File: config.mk
export PLATFORM = ihp-sg13g2
export DESIGN_NAME = ftdi_rx_ctrl
export DESIGN_NICKNAME = d
export VERILOG_FILES = /design/src/rtl/ftdi_rx_ctrl.sv
export SDC_FILE = /design/constraint.sdc
export NUM_CORES = 1
export LEC_CHECK = 0
export BUFFER_PORTS_ARGS = -buffer_cell sg13g2_buf_2
export CORE_UTILIZATION = 30
export CTS_CLUSTER_DIAMETER = 40
export CTS_CLUSTER_SIZE = 8
export DETAILED_ROUTE_END_ITERATION = 6
export GPL_TIMING_DRIVEN = 1
export SYNTH_ARGS = -nofsm -noshare
export SYNTH_HDL_FRONTEND = slang
export SYNTH_SLANG_ARGS = --single-unit
File: constraint.sdc
create_clock -name clk -period 4.25 [get_ports clk]
set_input_delay 0.6375 -clock clk [delete_from_list [all_inputs] [get_ports clk]]
set_output_delay 0.6375 -clock clk [all_outputs]
set_load 0.1 [all_outputs]
File: src/rtl/ftdi_rx_ctrl.sv
// ftdi_rx_ctrl: paces FTDI FIFO byte reads (one activate pulse per byte),
// buffers each byte in a 2**AW circular buffer and streams it out.
// Ports: clk, rst (async, active low); iFIFO_RXF_n, oACT_RD_n, iRUN_RD_n,
// iDONE_RD_n, iRD_DATA (reader side); oRX_DATA, oRX_VALID, iRX_READY,
// oRX_LEVEL (consumer side); oERR (timeout pulse).
// Optional: define FTDI_RX_TIMEOUT_EN to abort a WAIT with no done strobe.
module ftdi_rx_ctrl #(
  parameter int AW          = 4,
  parameter int GAP_CYC     = 2,
  parameter int TIMEOUT_CYC = 64
) (
  input  logic        clk,
  input  logic        rst,
  input  logic        iFIFO_RXF_n,
  output logic        oACT_RD_n,
  input  logic        iRUN_RD_n,
  input  logic        iDONE_RD_n,
  input  logic [7:0]  iRD_DATA,
  output logic [7:0]  oRX_DATA,
  output logic        oRX_VALID,
  input  logic        iRX_READY,
  output logic [AW:0] oRX_LEVEL,
  output logic        oERR
);

  localparam int DEPTH = 1 << AW;
  // One counter serves GAP and the WAIT timeout; they never overlap.
  localparam int CMAX = (TIMEOUT_CYC > GAP_CYC) ? TIMEOUT_CYC : GAP_CYC;
  localparam int CW   = $clog2(CMAX + 1);

  localparam logic [1:0] S_IDLE = 2'd0;
  localparam logic [1:0] S_REQ  = 2'd1;
  localparam logic [1:0] S_WAIT = 2'd2;
  localparam logic [1:0] S_GAP  = 2'd3;

  localparam logic [AW:0]   LVL_FULL = (AW+1)'(DEPTH);
  localparam logic [AW:0]   LVL_RSV  = (AW+1)'(DEPTH - 1);
  localparam logic [CW-1:0] GAP_LAST = CW'(GAP_CYC - 1);

  logic [1:0]    state;
  logic [CW-1:0] cnt;
  logic [7:0]    mem [DEPTH];
  logic [AW-1:0] wptr;
  logic [AW-1:0] rptr;
  logic [AW-1:0] rptr_nxt;
  logic [AW:0]   level;
  logic          done;
  logic          start;
  logic          wr;
  logic          pop;

  assign done  = ~iDONE_RD_n;
  // One slot stays free for the byte already in flight.
  assign start = ~iFIFO_RXF_n & iRUN_RD_n & (level < LVL_RSV);
  assign wr    = (state == S_WAIT) & done & (level != LVL_FULL);
  assign pop   = oRX_VALID & iRX_READY;

  assign rptr_nxt  = rptr + {{(AW-1){1'b0}}, pop};
  assign oRX_LEVEL = level;

`ifdef FTDI_RX_TIMEOUT_EN
  localparam logic [CW-1:0] TO_LAST = CW'(TIMEOUT_CYC - 1);
  logic err_q;
  assign oERR = err_q;
`else
  assign oERR = 1'b0;
`endif

  always_ff @(posedge clk or negedge rst) begin
    if (!rst) begin
      state     <= S_IDLE;
      cnt       <= '0;
      oACT_RD_n <= 1'b1;
`ifdef FTDI_RX_TIMEOUT_EN
      err_q     <= 1'b0;
`endif
    end else begin
      oACT_RD_n <= 1'b1;
`ifdef FTDI_RX_TIMEOUT_EN
      err_q     <= 1'b0;
`endif
      unique case (state)
        S_IDLE: begin
          if (start) begin
            state     <= S_REQ;
            oACT_RD_n <= 1'b0;
          end
        end
        S_REQ: begin
          state <= S_WAIT;
          cnt   <= '0;
        end
        S_WAIT: begin
          if (done) begin
            state <= S_GAP;
            cnt   <= '0;
          end
`ifdef FTDI_RX_TIMEOUT_EN
          else if (cnt == TO_LAST) begin
            state <= S_GAP;
            cnt   <= '0;
            err_q <= 1'b1;
          end else begin
            cnt <= cnt + CW'(1);
          end
`endif
        end
        S_GAP: begin
          if (cnt == GAP_LAST) state <= S_IDLE;
          else cnt <= cnt + CW'(1);
        end
        default: state <= S_IDLE;
      endcase
    end
  end

  always_ff @(posedge clk) begin
    if (wr) mem[wptr] <= iRD_DATA;
  end

  // Head registers read the pre-write array, so a fresh byte shows up
  // one edge after it is stored; level - pop counts only older bytes.
  always_ff @(posedge clk or negedge rst) begin
    if (!rst) begin
      wptr      <= '0;
      rptr      <= '0;
      level     <= '0;
      oRX_DATA  <= 8'h00;
      oRX_VALID <= 1'b0;
    end else begin
      if (wr) wptr <= wptr + AW'(1);
      rptr      <= rptr_nxt;
      level     <= level + {{AW{1'b0}}, wr} - {{AW{1'b0}}, pop};
      oRX_DATA  <= mem[rptr_nxt];
      oRX_VALID <= (level != {{AW{1'b0}}, pop});
    end
  end

endmodule

==> results.cfg <==
[detailed_routing]
wl_per_cell_um = 30.05
via_per_inst = 6.119
dr.pass1.iters = 4
via_count = 5385
routed_wl_mm = 26.45
drtAntennaViolNets = 0
drtIter0Drc = 311
drcViolationCount = 0

[floorplanning]
core_area_sq_um = 47370
taps = 0
row_count = 57
initial_core_util = 0.3080
die-area_sq_um = 65290
die-width_um = 255.5
die_y_um = 255.5
ioPinCount = 30

[setup_path]
critPathSlowestCell = dfrbpq_1
reg2reg_from = rptr[2]$_DFF_PN0_
crit_buf_inv = 4
worstSetupPathType = reg2reg
cp.arrival_ps = 2300
reg2reg_depth = 9
worst-endpoint-required_ps = 4490
crit_path_max_fanout = 8
rrSetupSlack_ps = 2190
slowest_delay_ps = 270
worstReg2RegEnd = oRX_DATA[3]$_DFF_PN0_
start_kind = register
cpMostUsedCell = buf_1
cpLargestDelayFamily = buffers and inverters
crit_chain = inv_1, buf_1, buf_1, buf_1, nand2_1, and3_1, a221oi_1, nand2_1, o21ai_1
worstSetupEndpointType = register

[clock_network]
numCtsBuffers = 49
clock_sinks = 160
htreeDepth = 5
clk_pin_slew_ps = 30
cts_setup_buffers = 0
clk_latency_ps = 370
cts_resized = 0
cts_buffer_depth = 3
cts_tree = done
hold_buffers = 0
root_buffer = buf_8

[synth]
synth_seq_cells = 160
synth_area_per_cell_sq_um = 20.93
synthCells = 697
synth_area_sq_um = 14590
yosysUniqueCellTypes = 35
yosysWarnings = 1
ys_seq_area_frac = 0.5373

[sta]
post-route-period-util = 0.4845
clock.fmax_ghz = 0.4856
slew_headroom = 0.6495
worst_pin_slew_ps = 878.7
fin_ws_ps = 2191
setup-violations-final = 0
tns_ps = 0
hold_viol = 0
finalMaxSlewViolations = 0
drv_fanout = 1
rsz0062_at_grt = false
clock_skew_ps = 6.209
finalCriticalPeriod_ps = 2059

[min_path]
worstHoldStart = cnt[5]$_DFFE_PN0P_
hold_path.class = reg2reg
min_path_cells = 1
hold_end = cnt[5]$_DFFE_PN0P_

[global_routing]
antenna_found_initial = 0
use_metal3 = 0.08831
grtUsagemetal4 = 0
grt_pass1_vias = 5720
grt_pass1_wl_mm = 40.69
overflow = 0
grt_max_degree = 17
track_usage = 0.05474
grt_busiest_layer = Metal2
gr-usage-metal2 = 0.1352

[place]
dp.final_hpwl_mm = 19.48
gp_congestion = 0.4420
port_buffers = 28
place_ws_ps = 1822

[outcome]
status = complete, but fails checks
violations = max-fanout violations

[flow_run]
maxCapViolations = 0

[layout]
final_cell_mix = 160 x dfrbpq_1, 151 x mux2_1, 128 x tiehi
fill_cells = 2958
drive_above_1_share = 0.09318
diodes = 0
multi_input_area_sq_um = 5986
final_nets = 896
syn2layout_area_growth_pct = 16.28
layout_commonest_cell = dfrbpq_1
regArea_sq_um = 7838

[power]
ir_worst_vdd_mv = 4.795
powerDensity_nw_per_um2 = 378.1
cellLeakagePower_uw = 2.002
## layer usage
| metal | up-vias | routed length [um] |
|---|---|---|
| Metal1 | 2850 | - |
| Metal2 | 2443 | 13790 |
| Metal3 | 92 | 11770 |
| Metal4 | 0 | 885 |
| Metal5 | - | 0 |
## cell usage after synthesis (all sizes together)
cell type  number  area (sq um)
nor2b          12         108.9
and4            2         29.03
nand4          13         141.5
xor2            4         58.06
nor3            8         79.83
dfrbpq        160          7838
a21oi          28         254.0
inv             9         54.43
nand2          48         348.4
xnor2          14         203.2
mux4           13         495.3
or2             2         18.14
nand3b          2         25.40
a221oi         10         145.2
or4             3         43.55
nand3          36         326.6
and3            3         38.10
nor4            7         76.20
a21o            5         63.50
tielo           1         7.258
and2            6         54.43
tiehi           1         7.258
nor2           29         214.1
mux2          151          2740
a22oi           7         75.94
nand2b         10         101.6
o21ai          38         344.7
buf            75         696.7
## area by class of cell
| class | count | share of cell area |
|---|---|---|
| flip-flops and latches | 160 | 0.4620 |
| multi-input cells | 451 | 0.3528 |
| clock buffers | 49 | 0.08866 |
| tie cells | 129 | 0.05519 |
| repair buffers | 82 | 0.03807 |
| inverters | 9 | 0.003209 |
## metrics by stage
step	area, sq um	total power, uW	hold WS, ps	utilization	instances
final	16960	6414	313.5	0.3582	880
after global routing	16960	6704	325.1	0.3582	880
after CTS	16960	6443	312.9	0.3582	880
after detailed placement	15460	4814	304.6	0.3264	831
after global placement	15460	4780	302.0	0.3264	831
after floorplan	15510	4455	279.8	-	824
## report_power, final
part	total (uW)	switching (uW)	internal, uW
Clock	1620	501	1120
Combinational	1700	934	767
Sequential	3100	260	2840
Total	6410	1690	4720
## cell families (layout without fill, tap and decap cells)
family,Yosys count,in the layout,synth area share
buffers and inverters,84,140,0.05149
XOR/XNOR,18,18,0.01791
AND/OR/NAND/NOR,181,181,0.1101
AO/OA/AOI/OAI,88,88,0.06055
other,2,129,0.0009949
flip-flops,160,160,0.5373
multiplexers,164,164,0.2217
## worst max-delay path by stage
stage	start	endpoint	depth (start not counted)
finish	rptr[2]$_DFF_PN0_	oRX_DATA[3]$_DFF_PN0_	9
global route	rptr[2]$_DFF_PN0_	oRX_DATA[6]$_DFF_PN0_	9
CTS	iDONE_RD_n	mem[14][6]$_DFFE_PP_	7
detailed placement	iDONE_RD_n	mem[14][0]$_DFFE_PP_	7
global placement	iDONE_RD_n	mem[14][0]$_DFFE_PP_	7
floorplan	iRX_READY	oRX_DATA[0]$_DFF_PN0_	7
## worst reg2reg max path: cells and delay by family, from the launching register on
family                 cells  stage delay [ps]
and+or+nand+nor            3              530
buffers and inverters      4              810
DFF                        1              270
AOI/OAI and AO/OA          2              330
## registers in the layout, summed over array words and instances, names as in the netlist
name / cells
cnt: 7
mem: 128
oACT_RD_n: 1
oRX_DATA: 8
oRX_LEVEL: 5
oRX_VALID: 1
rptr: 4
state: 2
wptr: 4
No activity file was read; power rests on OpenSTA's default activity.
